==> src/rtl/lsq_unit.sv <==
// Load/store unit: an in-order issue queue feeding a single-outstanding data-cache
// access FSM, with byte-lane alignment, misalignment exceptions and flush.
package lsq_pkg;
  typedef enum logic [1:0] {LS_BYTE = 2'd0, LS_HALF = 2'd1, LS_WORD = 2'd2} ls_op_t;

  typedef struct packed {
    logic        load_inst;
    logic        store_inst;
    logic [31:0] imm;
    logic        imm_valid;
    ls_op_t      ls_op;
    logic        ls_sext;
    logic [4:0]  dest_reg;
    logic        dest_reg_valid;
    logic [31:0] pc;
  } dec_inst_t;

  typedef struct packed {
    logic [31:0] result_lo;
    logic [4:0]  dest_reg;
    logic        dest_reg_valid;
  } rob_entry_t;
endpackage

module lsq_unit
  import lsq_pkg::*;
#(
  parameter int ROB_DEPTHLOG2 = 4,
  parameter int LSQ_DEPTHLOG2 = 2
) (
  input  logic                     clock,
  input  logic                     reset_n,
  input  dec_inst_t                inst,
  input  logic                     inst_valid,
  input  logic [31:0]              A,
  input  logic [31:0]              B,
  input  logic [ROB_DEPTHLOG2-1:0] rob_slot,
  input  logic                     flush,
  output logic                     ready,
  output logic                     rob_data_valid,
  output logic [ROB_DEPTHLOG2-1:0] rob_data_idx,
  output rob_entry_t               rob_data,
  output logic                     rob_data_exc,
  output logic                     cache_rd,
  output logic                     cache_wr,
  output logic [31:0]              cache_addr,
  output logic [31:0]              cache_wr_data,
  output logic [3:0]               cache_wr_be,
  input  logic [31:0]              cache_data,
  input  logic                     cache_waitrequest
);
  localparam int LSQ_DEPTH = 2 ** LSQ_DEPTHLOG2;
  localparam logic [LSQ_DEPTHLOG2:0] PTR_ONE = 1;

  typedef struct packed {
    logic [31:0]              addr;
    logic [31:0]              data;
    ls_op_t                   ls_op;
    logic                     ls_sext;
    logic                     load;
    logic                     store;
    logic [4:0]               dest_reg;
    logic                     dest_reg_valid;
    logic [31:0]              pc;
    logic [ROB_DEPTHLOG2-1:0] rob_slot;
  } entry_t;

  typedef enum logic {S_IDLE, S_ACCESS} state_t;

  function automatic logic misaligned(entry_t e);
    return (e.load | e.store) &&
           ((e.ls_op == LS_HALF && e.addr[0]) || (e.ls_op == LS_WORD && e.addr[1:0] != 2'b00));
  endfunction

  function automatic logic [31:0] lane_data(entry_t e);
    case (e.ls_op)
      LS_BYTE: return {4{e.data[7:0]}};
      LS_HALF: return {2{e.data[15:0]}};
      default: return e.data;
    endcase
  endfunction

  function automatic logic [3:0] lane_be(entry_t e);
    case (e.ls_op)
      LS_BYTE: return 4'b0001 << e.addr[1:0];
      LS_HALF: return e.addr[1] ? 4'b1100 : 4'b0011;
      default: return 4'b1111;
    endcase
  endfunction

  function automatic logic [31:0] load_value(entry_t e, logic [31:0] raw);
    logic [31:0] s;
    s = raw >> {e.addr[1:0], 3'b000};
    case (e.ls_op)
      LS_BYTE: return e.ls_sext ? {{24{s[7]}}, s[7:0]} : {24'b0, s[7:0]};
      LS_HALF: return e.ls_sext ? {{16{s[15]}}, s[15:0]} : {16'b0, s[15:0]};
      default: return s;
    endcase
  endfunction

  entry_t                   mem_q [LSQ_DEPTH];
  entry_t                   new_e, head_e, next_e, start_e, wb_e;
  state_t                   state_q, state_d;
  logic [LSQ_DEPTHLOG2:0]   head_q, head_d, tail_q, tail_d, head_next;
  logic                     flushed_q, flushed_d;
  logic                     cache_rd_q, cache_rd_d, cache_wr_q, cache_wr_d;
  logic [31:0]              cache_addr_q, cache_addr_d, cache_wr_data_q, cache_wr_data_d;
  logic [3:0]               cache_wr_be_q, cache_wr_be_d;
  logic                     rob_data_valid_q, rob_data_valid_d, rob_data_exc_q, rob_data_exc_d;
  logic [ROB_DEPTHLOG2-1:0] rob_data_idx_q, rob_data_idx_d;
  rob_entry_t               rob_data_q, rob_data_d;
  logic                     empty, full, accept, start_req, wb_req, wb_exc;
  logic [31:0]              wb_result;

  assign empty     = (head_q == tail_q);
  assign full      = (head_q[LSQ_DEPTHLOG2-1:0] == tail_q[LSQ_DEPTHLOG2-1:0]) &&
                     (head_q[LSQ_DEPTHLOG2] != tail_q[LSQ_DEPTHLOG2]);
  assign ready     = ~full;
  assign accept    = inst_valid & ready & ~flush;
  assign head_next = head_q + PTR_ONE;
  assign head_e    = mem_q[head_q[LSQ_DEPTHLOG2-1:0]];
  assign next_e    = mem_q[head_next[LSQ_DEPTHLOG2-1:0]];

  always_comb begin
    new_e                = '0;
    new_e.addr           = A + (inst.imm_valid ? inst.imm : 32'd0);
    new_e.data           = B;
    new_e.ls_op          = inst.ls_op;
    new_e.ls_sext        = inst.ls_sext;
    new_e.load           = inst.load_inst;
    new_e.store          = inst.store_inst;
    new_e.dest_reg       = inst.dest_reg;
    new_e.dest_reg_valid = inst.dest_reg_valid;
    new_e.pc             = inst.pc;
    new_e.rob_slot       = rob_slot;
  end

  // NOTE: queue storage is written only on accept and never reset; the head/tail
  // pointers alone define which entries are live, so stale contents are harmless.
  always_ff @(posedge clock) begin
    if (accept) mem_q[tail_q[LSQ_DEPTHLOG2-1:0]] <= new_e;
  end

  // NOTE: every *_d gets a default before any branch so no path infers a latch.
  always_comb begin
    head_d           = head_q;
    tail_d           = tail_q;
    state_d          = state_q;
    flushed_d        = flushed_q;
    cache_rd_d       = cache_rd_q;
    cache_wr_d       = cache_wr_q;
    cache_addr_d     = cache_addr_q;
    cache_wr_data_d  = cache_wr_data_q;
    cache_wr_be_d    = cache_wr_be_q;
    rob_data_valid_d = 1'b0;
    rob_data_idx_d   = rob_data_idx_q;
    rob_data_d       = rob_data_q;
    rob_data_exc_d   = rob_data_exc_q;
    start_req        = 1'b0;
    start_e          = head_e;
    wb_req           = 1'b0;
    wb_e             = head_e;
    wb_exc           = 1'b0;
    wb_result        = '0;

    unique case (state_q)
      S_IDLE: begin
        if (!empty && !flush) begin
          if ((head_e.load | head_e.store) && !misaligned(head_e)) begin
            start_req = 1'b1;
            state_d   = S_ACCESS;
          end else begin
            // Misaligned or non-memory ops retire straight from the queue.
            head_d    = head_next;
            wb_req    = 1'b1;
            wb_exc    = misaligned(head_e);
            wb_result = wb_exc ? head_e.addr : 32'd0;
          end
        end
      end
      S_ACCESS: begin
        if (flush) flushed_d = 1'b1;
        if (!cache_waitrequest) begin
          cache_rd_d = 1'b0;
          cache_wr_d = 1'b0;
          state_d    = S_IDLE;
          flushed_d  = 1'b0;
          // A flushed access already gave up its slot when tail was pulled back to head.
          if (!flush && !flushed_q) begin
            head_d    = head_next;
            wb_req    = 1'b1;
            wb_result = head_e.load ? load_value(head_e, cache_data) : 32'd0;
            if (head_next != tail_q && (next_e.load | next_e.store) && !misaligned(next_e)) begin
              start_req = 1'b1;
              start_e   = next_e;
              state_d   = S_ACCESS;
            end
          end
        end
      end
      default: state_d = S_IDLE;
    endcase

    if (start_req) begin
      cache_rd_d      = start_e.load;
      cache_wr_d      = start_e.store;
      cache_addr_d    = {start_e.addr[31:2], 2'b00};
      cache_wr_data_d = start_e.store ? lane_data(start_e) : 32'd0;
      cache_wr_be_d   = start_e.store ? lane_be(start_e) : 4'b0000;
    end

    if (wb_req) begin
      rob_data_valid_d          = 1'b1;
      rob_data_idx_d            = wb_e.rob_slot;
      rob_data_exc_d            = wb_exc;
      rob_data_d.result_lo      = wb_result;
      rob_data_d.dest_reg       = wb_e.dest_reg;
      rob_data_d.dest_reg_valid = wb_e.dest_reg_valid & ~wb_e.store;
    end

    if (flush)       tail_d = head_q;
    else if (accept) tail_d = tail_q + PTR_ONE;
  end

  // NOTE: sequential state uses non-blocking assignment only; the comb block above
  // uses blocking assignment so later lines see earlier defaults.
  always_ff @(posedge clock or negedge reset_n) begin
    if (!reset_n) begin
      state_q          <= S_IDLE;
      head_q           <= '0;
      tail_q           <= '0;
      flushed_q        <= 1'b0;
      cache_rd_q       <= 1'b0;
      cache_wr_q       <= 1'b0;
      cache_addr_q     <= '0;
      cache_wr_data_q  <= '0;
      cache_wr_be_q    <= '0;
      rob_data_valid_q <= 1'b0;
      rob_data_idx_q   <= '0;
      rob_data_q       <= '0;
      rob_data_exc_q   <= 1'b0;
    end else begin
      state_q          <= state_d;
      head_q           <= head_d;
      tail_q           <= tail_d;
      flushed_q        <= flushed_d;
      cache_rd_q       <= cache_rd_d;
      cache_wr_q       <= cache_wr_d;
      cache_addr_q     <= cache_addr_d;
      cache_wr_data_q  <= cache_wr_data_d;
      cache_wr_be_q    <= cache_wr_be_d;
      rob_data_valid_q <= rob_data_valid_d;
      rob_data_idx_q   <= rob_data_idx_d;
      rob_data_q       <= rob_data_d;
      rob_data_exc_q   <= rob_data_exc_d;
    end
  end

  assign cache_rd       = cache_rd_q;
  assign cache_wr       = cache_wr_q;
  assign cache_addr     = cache_addr_q;
  assign cache_wr_data  = cache_wr_data_q;
  assign cache_wr_be    = cache_wr_be_q;
  assign rob_data_valid = rob_data_valid_q;
  assign rob_data_idx   = rob_data_idx_q;
  assign rob_data       = rob_data_q;
  assign rob_data_exc   = rob_data_exc_q;
endmodule
==> config.mk <==
export PLATFORM = ihp-sg13g2
export DESIGN_NAME = lsq_unit
export DESIGN_NICKNAME = d
export VERILOG_FILES = /design/src/rtl/lsq_unit.sv
export SDC_FILE = /design/constraint.sdc
export NUM_CORES = 1
export LEC_CHECK = 0
export ABC_AREA = 0
export ABC_CLOCK_PERIOD_IN_PS = 2100
export BUFFER_PORTS_ARGS = -buffer_cell sg13g2_buf_4
export CORE_MARGIN = 25
export CORE_UTILIZATION = 50
export DETAILED_ROUTE_END_ITERATION = 8
export PLACE_DENSITY = 0.77
export SYNTH_ARGS = -nofsm -noshare
export SYNTH_HDL_FRONTEND = slang
export SYNTH_SLANG_ARGS = --single-unit
==> constraint.sdc <==
create_clock -name clock -period 2.1 [get_ports clock]
set_input_delay 0.105 -clock clock [delete_from_list [all_inputs] [get_ports clock]]
set_output_delay 0.105 -clock clock [all_outputs]
set_load 0.005 [all_outputs]
==> run summary, run 1 <==
outcome: finished clean
Pwr Density: 744.6 nW/um2
PortBufs: 261
crit path time final: 2004 ps
CP required: 2270 ps
DP Area: 51770 um2
Die Span Y: 350.0 um
Tot GR Track Use: 10.40%
Post-Synthesis Cell Area: 44990 um2
num tapcells: 0
Iteration-0 DRC Markers: 1302
vias in the first global route: 20060
Leak Pwr: 2486 nW
Reg clk slew, reported paths: 30 ps
Hold Slack: 42.78 ps
area grow syn2layout: 23.75%
Final nets: 3278
Register Area: 21360 um2
WHS Path Cells: 2
Worst R2R Path Depth: 16
synthesized area per cell: 19.57 um2
antenna violations before repair: 1
Slew @ Worst Pin: 432.3 ps
vias per std cell: 6.438
drt pass-1 iters: 5
Cells after Synth: 2299
gpl congestion: 0.5569
Post-Place Setup Slack: -138.5 ps
Post-DP HPWL: 80400 um
max-slew violations: 0
Worst Skew: 10.36 ps
WP data arrival: 2180 ps
largest net degree at the start of global routing: 9
cts bufs inserted: 64
Routed WL per cell: 32.49 um
core area: 88310 um2
final setup vio count: 0
Max VDD drop: 13.86 mV
CTS tree: built
highest-count cells in the layout ignoring fill and taps: 435 x dfrbpq_1, 316 x tiehi, 286 x buf_4
layout cell share with drive strength beyond 1: 14.89%
root buf cell: buf_16
DRC Markers: 0
WS Path Type: register to register
max_cap viols: 0
final worst-path cycle share: 95.43%
num ports: 296
Final Hold Vio Count: 0
Critical Path End Type: register
H-tree depth: 3
Rows: 78
Clock Latency Late Sink: 290 ps
max-fanout violation count: 0
Finished Core Util: 63.04%
final instance area: 55670 um2
min-delay worst type: primary input to register
most common cell after layout, fill and taps aside: dfrbpq_1
Initial Util: 50.94%
Yosys warnings: 1
Multi-input gate area: 20900 um2
CTS Sinks: 436
first-pass GRT wire length: 149900 um
antenna cells: 0
Max Fanout on Critical Path: 8
clock buffer depth: 3
CP startpoint kind: register
via count: 19938
die width: 350.0 um
final setup margin: 95.90 ps
RSZ-0062 raised after global routing: yes
Max-Slew Margin vs Limit: 82.76%
count of different cell masters after synthesis: 38
routed wire length: 100600 um
register area share after synthesis: 47.48%
grt total ovfl: 0
die area: 122500 um2
fmax: 499.0 MHz
Final ANT Viol Nets: 0
synthesized flop and latch total: 436
fill count: 4145
worst paths after layout:
kind,slack (ps),endpoint,from
max,100,cache_wr_data[29],head_q[1]
min,40,mem_q[0][68],B[21]
max reg2reg,100,cache_wr_data[29],head_q[1]
min reg2reg,290,mem_q[1][84],mem_q[1][84]
max in group asynchronous,1250,cache_wr_data[23],reset_n
min in group asynchronous,70,rob_data_exc,reset_n
through the flow:
stage	power (mW)	TNS, ps	std cells
2_1_floorplan	28.74	0	2615
3_3_place_gp	33.49	-1265	2975
3_5_place_dp	34.09	-2916	2977
4_1_cts	41.20	0	3090
5_1_grt	43.22	-101.4	3097
6_report	41.46	0	3097
kinds of logic after synthesis:
family	after synthesis	synth area share, %
compound gates	461	10.13
xor+xnor	72	2.323
simple gates	590	10.65
other cells	2	0.03227
buf+inv	322	6.119
flops	436	47.48
mux	416	23.26
cell type report:
type / count / share of cell area, %
Clock inverter: 1 / 0.01955
Tie cell: 318 / 4.145
Timing Repair Buffer: 664 / 13.91
Multi-Input combinational cell: 1539 / 37.53
Sequential cell: 436 / 38.37
Clock buffer: 65 / 5.296
Inverter: 74 / 0.7268
cell usage after synthesis:
cell type  number  area share [%]
a21o_2          1           0.032
a22oi_1       105             2.5
nor2b_1        38            0.77
nand3_1        26            0.52
a221oi_1       18            0.58
nand2b_2        1           0.032
nor2_2          1           0.024
nor2_1        146             2.4
a21o_1         17            0.48
nand2b_1       20            0.40
nand4_1        11            0.27
nor3_1         42            0.85
inv_2           1           0.016
dfrbpq_1      436              47
inv_1          73            0.88
a21oi_2         4            0.13
buf_2          83             1.7
buf_16          1            0.10
tiehi           1           0.016
and2_1         36            0.73
or3_1           5            0.14
mux4_1        146              12
nand2_1       226             3.6
a21oi_1        78             1.6
or2_1          17            0.34
xor2_1         21            0.68
nor4_1          6            0.15
or4_1           2           0.065
buf_1         122             2.0
nand3b_1        4            0.11
and3_1          9            0.25
buf_8           6            0.31
mux2_1        268              11
mux2_2          2           0.089
buf_4          36             1.2
xnor2_1        51             1.6
o21ai_1       238             4.8
tielo           1           0.016
flip-flops by register name (all words and copies together), names as in the netlist:
name,count
cache_wr_be,4
rob_data_valid,1
head_q,3
flushed_q,1
cache_wr,1
rob_data_exc,1
cache_rd,1
state_q,1
tail_q,3
mem_q,316
rob_data,38
cache_wr_data,32
cache_addr,30
rob_data_idx,4
power breakdown:
| part | total, mW | switching (mW) | internal, mW |
|---|---|---|---|
| clock | 6.90 | 2.40 | 4.50 |
| sequential | 18.4 | 1.87 | 16.5 |
| combinational | 16.2 | 7.34 | 8.81 |
worst max-delay path, stage by stage (launching register included):
cell      delay (ps)
dfrbpq_1         180
buf_8             90
buf_8             80
nor2b_2           90
and3_1           110
nor4_2            90
o21ai_1           80
a221oi_1         120
buf_2            130
nand2_2          110
buf_8            120
mux2_1           150
mux2_2           160
mux2_1           120
mux2_1           130
a22oi_1           90
inv_1             40
metal layers:
metal / GRT usage, % / vias up / wire [um]
Metal5: 0 / - / 8
Metal4: 0.3316 / 6 / 4067
Metal3: 15.41 / 636 / 42010
Metal2: 27.08 / 9325 / 54520
Metal1: - / 9971 / -
repair_timing:
| action | 4_1_cts | 5_1_grt |
|---|---|---|
| pin swaps | 1 | 3 |
| endpoints found under the setup margin | 42 | 136 |
| hold buffers | 43 | 1 |
| setup buffers | 4 | 6 |
| hold endpoints to repair | 155 | 2 |
| gates resized for setup | 11 | 35 |
(Power assumes the default switching activity.)
==> inputs of run 2 (changes only) <==
==> config.mk (replaced) <==
export PLATFORM = ihp-sg13g2
export DESIGN_NAME = lsq_unit
export DESIGN_NICKNAME = d
export VERILOG_FILES = /design/src/rtl/lsq_unit.sv
export SDC_FILE = /design/constraint.sdc
export NUM_CORES = 1
export LEC_CHECK = 0
export ABC_AREA = 0
export ABC_CLOCK_PERIOD_IN_PS = 1900
export BUFFER_PORTS_ARGS = -buffer_cell sg13g2_buf_2
export CORE_MARGIN = 25
export CORE_UTILIZATION = 50
export DETAILED_ROUTE_END_ITERATION = 8
export PLACE_DENSITY = 0.74
export SETUP_SLACK_MARGIN = 0.02
export SYNTH_ARGS = -nofsm -noshare
export SYNTH_HDL_FRONTEND = slang
export SYNTH_SLANG_ARGS = --single-unit
==> constraint.sdc (replaced) <==
create_clock -name clock -period 1.9 [get_ports clock]
set_input_delay 0.095 -clock clock [delete_from_list [all_inputs] [get_ports clock]]
set_output_delay 0.095 -clock clock [all_outputs]
set_load 0.005 [all_outputs]
==> run 2 against run 1 <==
Effect of this change:
- highest routed layer unchanged
- utilization is 1.1 points higher
- sequential power grew 10%
- clock power up 11%
- non-clock buffer count increased by 169
- the run now ends with negative setup slack unresolved
- wire length increased by 3.1%
- cell count increased by 5.5%
- combinational power rose by 17%
- first-iteration DRC count is 2.4% higher
- sequential share of layout area is 0.67 points lower
- via count rose by 4.0%
- clock skew down 1.5 ps
- flip-flop and latch count stayed put
==> run summary, run 2 (synthesized netlist as in run 1, its figures left out) <==
outcome: finished with violations
failing checks: negative setup slack
drt pass-1 iters: 5
Worst Skew: 8.870 ps
PortBufs: 261
most common cell after layout, fill and taps aside: dfrbpq_1
Final Hold Vio Count: 0
Worst R2R Setup Slack: -310 ps
Multi-input gate area: 21100 um2
Worst R2R Path Depth: 17
die width: 350.0 um
fill count: 4087
WS Path Type: register to register
antenna cells: 0
Post-Place Setup Slack: -354.8 ps
core area: 88310 um2
Final ANT Viol Nets: 0
Slew @ Worst Pin: 465.9 ps
die area: 122500 um2
Hold Slack: 32.23 ps
H-tree depth: 3
clock buffer depth: 3
CTS Sinks: 436
vias in the first global route: 20803
Critical Path End Type: register
highest-count cells in the layout ignoring fill and taps: 434 x dfrbpq_1, 348 x buf_2, 340 x buf_1
Reg clk slew, reported paths: 30 ps
Finished Core Util: 64.18%
max-fanout violation count: 0
CTS tree: built
gpl congestion: 0.5458
HP Start: B[30]
Die Span Y: 350.0 um
DRC Markers: 0
WHS Path Cells: 2
CP startpoint kind: register
Final nets: 3447
Hold EP: mem_q[3][77]
Largest register FFs: 316
fmax: 452.7 MHz
Leak Pwr: 2442 nW
Max Fanout on Critical Path: 8
antenna violations before repair: 0
vias per std cell: 6.349
Post-DP HPWL: 81300 um
Clock Latency Late Sink: 290 ps
WP data arrival: 2380 ps
area grow syn2layout: 25.98%
Total Power: 46.89 mW
routed wire length: 103700 um
cts bufs inserted: 64
Register Area: 21360 um2
Max VDD drop: 16.42 mV
final setup margin: -309.0 ps
CP required: 2070 ps
num tapcells: 0
Critical R2R Launch: head_q[1]
first-pass GRT wire length: 152300 um
grt total ovfl: 0
max-slew violations: 0
layout cell share with drive strength beyond 1: 17.91%
largest net degree at the start of global routing: 9
RSZ-0062 raised after global routing: yes
Initial Util: 50.94%
Iteration-0 DRC Markers: 1333
R2R Path End: cache_wr_data[25]
root buf cell: buf_16
Rows: 78
min-delay worst type: primary input to register
Max-Slew Margin vs Limit: 81.42%
max_cap viols: 0
crit path time final: 2209 ps
final worst-path cycle share: 116.3%
Routed WL per cell: 31.75 um
Tot GR Track Use: 10.52%
num ports: 296
via count: 20737
final setup vio count: 39
Pwr Density: 827.3 nW/um2
[run 2: cell types whose count changed in the layout (fill, tap and decap cells not counted), sizes merged]
cell / delta
buf: +172
dlygate4sd3: -3
[run 2: final cells by class]
class	instances	area share (%)
Clock buffer	65	5.202
Multi-Input combinational cell	1539	37.23
Sequential cell	436	37.69
Clock inverter	1	0.01921
Inverter	74	0.7203
Timing Repair Buffer	833	15.06
Tie cell	318	4.072
[run 2: report_power, final]
group | internal [mW] | switching, mW | total [mW]
Clock | 4.98 | 2.67 | 7.65
Combinational | 10.4 | 8.58 | 18.9
Sequential | 18.3 | 2.03 | 20.3
[run 2: how the worst max path moves through the flow]
| stage | startpoint | to | slack, ps | depth (start not counted) |
|---|---|---|---|---|
| after global routing | head_q[1] | cache_wr_data[25] | -390 | 17 |
| after floorplan | A[8] | mem_q[0][101] | -10 | 17 |
| after detailed placement | head_q[1] | cache_wr_data[26] | -350 | 11 |
| final | head_q[1] | cache_wr_data[25] | -310 | 17 |
| after global placement | head_q[1] | cache_wr_data[18] | -290 | 11 |
| after CTS | head_q[1] | cache_wr_data[29] | -100 | 13 |
[run 2: repair_timing]
action	in CTS	in global routing
hold buffers	40	1
gates resized for setup	77	92
setup buffers	30	40
pin swaps	17	64
setup endpoints to repair	271	353
hold endpoints to repair	124	2
[run 2: critical path: stages (launching register included)]
cell and delay [ps]:
dfrbpq_2 220, buf_8 100, nor2b_1 170, nor2_1 80, a22oi_1 110, o21ai_1 90, a221oi_1 170, buf_1 130
and2_2 150, mux2_1 200, buf_8 100, buf_16 80, buf_8 70, nand2b_1 50, o21ai_1 90, o21ai_1 150
a22oi_1 90, inv_1 50
[run 2: through the flow]
| step | cells | setup TNS [ps] | instance area, um2 |
|---|---|---|---|
| 6_report | 3266 | -8639 | 56670 |
| 5_1_grt | 3266 | -16270 | 56670 |
| 2_1_floorplan | 2615 | -59.06 | 47350 |
| 4_1_cts | 3231 | -1122 | 55850 |
| 3_3_place_gp | 3096 | -10350 | 51690 |
| 3_5_place_dp | 3096 | -19200 | 51690 |
[run 2: metal layers]
metal | vias up | wire length [um] | global-route usage [%]
Metal1 | 10300 | - | -
Metal2 | 9693 | 56040 | 27.16
Metal3 | 738 | 42670 | 15.74
Metal4 | 6 | 4915 | 0.3558
Metal5 | - | 63 | 0
==> inputs of run 3 (changes only) <==
--- a/config.mk
+++ b/config.mk
@@ -5,13 +5,13 @@
 export SDC_FILE = /design/constraint.sdc
 export NUM_CORES = 1
 export LEC_CHECK = 0
-export ABC_AREA = 0
+export ABC_AREA = 1
 export ABC_CLOCK_PERIOD_IN_PS = 1900
 export BUFFER_PORTS_ARGS = -buffer_cell sg13g2_buf_2
 export CORE_MARGIN = 25
-export CORE_UTILIZATION = 50
+export CORE_UTILIZATION = 30
 export DETAILED_ROUTE_END_ITERATION = 8
-export PLACE_DENSITY = 0.74
+export PLACE_DENSITY = 0.5
 export SETUP_SLACK_MARGIN = 0.02
 export SYNTH_ARGS = -nofsm -noshare
 export SYNTH_HDL_FRONTEND = slang
==> run 3 against run 2 <==
Effect of this change:
- the run still ends with negative setup slack unresolved
- global-route usage is 2.7 points lower
- highest routed layer is now Metal4
- setup slack better by 110 ps
- via count is 3.6% higher
- first-iteration DRC count is 21% lower
- hold slack better by 29 ps
- count of clock-buffer cells in the layout stayed put
==> run summary, run 3 <==
Total Power: 48.52 mW
Clock Latency Late Sink: 300 ps
Reg clk slew, reported paths: 20 ps
cts bufs inserted: 64
Initial Util: 30.22%
max-slew violations: 0
Hold Slack: 60.81 ps
Final ANT Viol Nets: 0
register area share after synthesis: 52.44%
final instance area: 56580 um2
Max Fanout on Critical Path: 4
Max-Slew Margin vs Limit: 87.88%
fmax: 476.4 MHz
Synth top area share: 52.44%
Critical Path End Type: register
sequential share of power: 41.8%
die area: 175100 um2
gpl congestion: 0.5028
highest-count cells in the layout ignoring fill and taps: 434 x dfrbpq_1, 404 x buf_1, 370 x buf_2
H-tree depth: 3
synthesized flop and latch total: 436
final setup margin: -199.1 ps
min-delay worst type: primary input to register
Iteration-0 DRC Markers: 1052
critical path depth in cells: 32
DRC Markers: 0
num ports: 296
slowest CP cell: o21ai_1
RSZ-0062 raised after global routing: yes
Post-Synthesis Cell Area: 40740 um2
WHS Path Cells: 3
Post-DP HPWL: 85920 um
via count: 21484
Yosys warnings: 1
wl on Metal2: 57260 um
Slew @ Worst Pin: 303.9 ps
CP startpoint kind: primary input
Crit path max-delay family: simple AND/OR/NAND/NOR gates
max_cap viols: 0
largest net degree at the start of global routing: 9
final setup vio count: 111
Final nets: 3958
CTS tree: built
area grow syn2layout: 38.88%
Routed WL per cell: 28.67 um
combinational share of power: 42.2%
failing checks: negative setup slack
Die Span Y: 418.5 um
Largest register FFs: 316
CP required: 2070 ps
most common cell after layout, fill and taps aside: dfrbpq_1
Worst R2R Setup Slack: -150 ps
num tapcells: 0
crit path time final: 2099 ps
Max VDD drop: 23.10 mV
WP buf/inv: 4
Synth top cells by count: 436 x dfrbpq_1, 431 x a21oi_1, 392 x nor2_1
Most Frequent Cell on Critical Path: nand2_2
Final Hold Vio Count: 0
final non-filler cell total: 3777
grt total ovfl: 0
final worst-path cycle share: 110.5%
DP Area: 49200 um2
first-pass GRT wire length: 160000 um
max-fanout violation count: 0
leading area contributor after synthesis: dfrbpq_1
Leak Pwr: 5268 nW
Worst R2R Path Depth: 19
sw frac: 31.20%
Cells after Synth: 2630
Detail Route Metal4 WL: 2189 um
WP data arrival: 2270 ps
Tot GR Track Use: 7.796%
Metal3 wire len: 48850 um
cell with the most instances after synthesis: dfrbpq_1
Switch Pwr: 15.14 mW
WS Path Type: primary input to register
ranking of synthesized cells by area: dfrbpq_1 52%, a21oi_1 9.6%, a22oi_1 7.6%
Rows: 97
Post-Place Setup Slack: -620.0 ps
placed insts: 3568
synthesized area per cell: 15.49 um2
antenna violations before repair: 0
root buf cell: buf_16
outcome: finished with violations
CTS Sinks: 436
drt pass-1 iters: 5
die width: 418.5 um
layout cell share with drive strength beyond 1: 21.63%
routed wire length: 108300 um
Pwr Density: 857.6 nW/um2
vias in the first global route: 22293
Clk pwr share: 16.0%
internal power: 33.38 mW
largest stage delay on the critical path: 230 ps
count of different cell masters after synthesis: 32
vias per std cell: 5.688
antenna cells: 0
PortBufs: 261
Main synth FF type: dfrbpq_1
core area: 134800 um2
Worst Skew: 10.70 ps
clock buffer depth: 3
==> run 3: cell types whose count changed after synthesis, moves of 121 or more <==
cell / change
a22oi_1: +179
mux4_1: -146
nor2_1: +246
mux2_1: -231
o21ai_1: -121
a21oi_1: +353
==> run 3: area by class of cell <==
type | count | area, um2
repair buffers | 972 | 11340
flip-flops and latches | 436 | 21360
clock buffers | 65 | 2948
multi-input cells | 1812 | 17610
tie cells | 318 | 2308
fillers | 8402 | 78240
inverters | 173 | 1005
clock inverters | 1 | 10.89
==> run 3: worst paths after layout <==
| kind | start | end |
|---|---|---|
| min in group asynchronous | reset_n | rob_data[8] |
| max | A[0] | mem_q[3][101] |
| max reg2reg | head_q[0] | cache_wr_be[1] |
| min reg2reg | cache_wr_data[12] | cache_wr_data[12] |
| min | inst[39] | mem_q[0][45] |
| max in group asynchronous | reset_n | cache_wr_data[1] |
==> run 3: power by group through the flow <==
stage	clock network (mW)	registers, mW	logic, mW
after floorplan	0	19.6	9.15
after global placement	0	20.4	15.9
after detailed placement	0	20.3	16.1
after CTS	7.86	20.3	17.7
after global routing	8.19	20.7	22.5
final	7.76	20.3	20.5
==> run 3: tightest hold or removal path: stages <==
cell	delay, ps
buf_2	60
inv_1	90
a21oi_1	80
==> run 3: stage by stage <==
stage / util, % / TNS [ps]
after detailed placement: 36.49 / -50110
after global routing: 41.97 / -37170
after floorplan: - / -3245
final: 41.97 / -9794
after global placement: 36.48 / -47950
after CTS: 40.39 / -8806
==> run 3: logic make-up after synthesis <==
logic type      count (synthesis)  synth area share, %
flops                         436                52.44
other cells                     2              0.03564
mux                            37                1.648
compound gates                908                22.28
xor+xnor                       34                1.212
simple gates                  833                16.21
buf+inv                       380                6.175
==> run 3: metal layers <==
metal   vias up  global-route usage [%]  share of wire, %
Metal2     9756                   18.64                53
Metal5        -                       0                 0
Metal3      321                   13.04                45
Metal1    11407                       -                 -
Metal4        0                0.009451               2.0
==> run 3: what timing repair did <==
item                                    in CTS  in global routing
setup buffers                               79                 62
pin swaps                                   44                 87
gates cloned                                 0                  0
endpoints found under the setup margin     157                334
hold buffers                                44                  0
hold endpoints to repair                   150                  0
resized for setup                          176                273
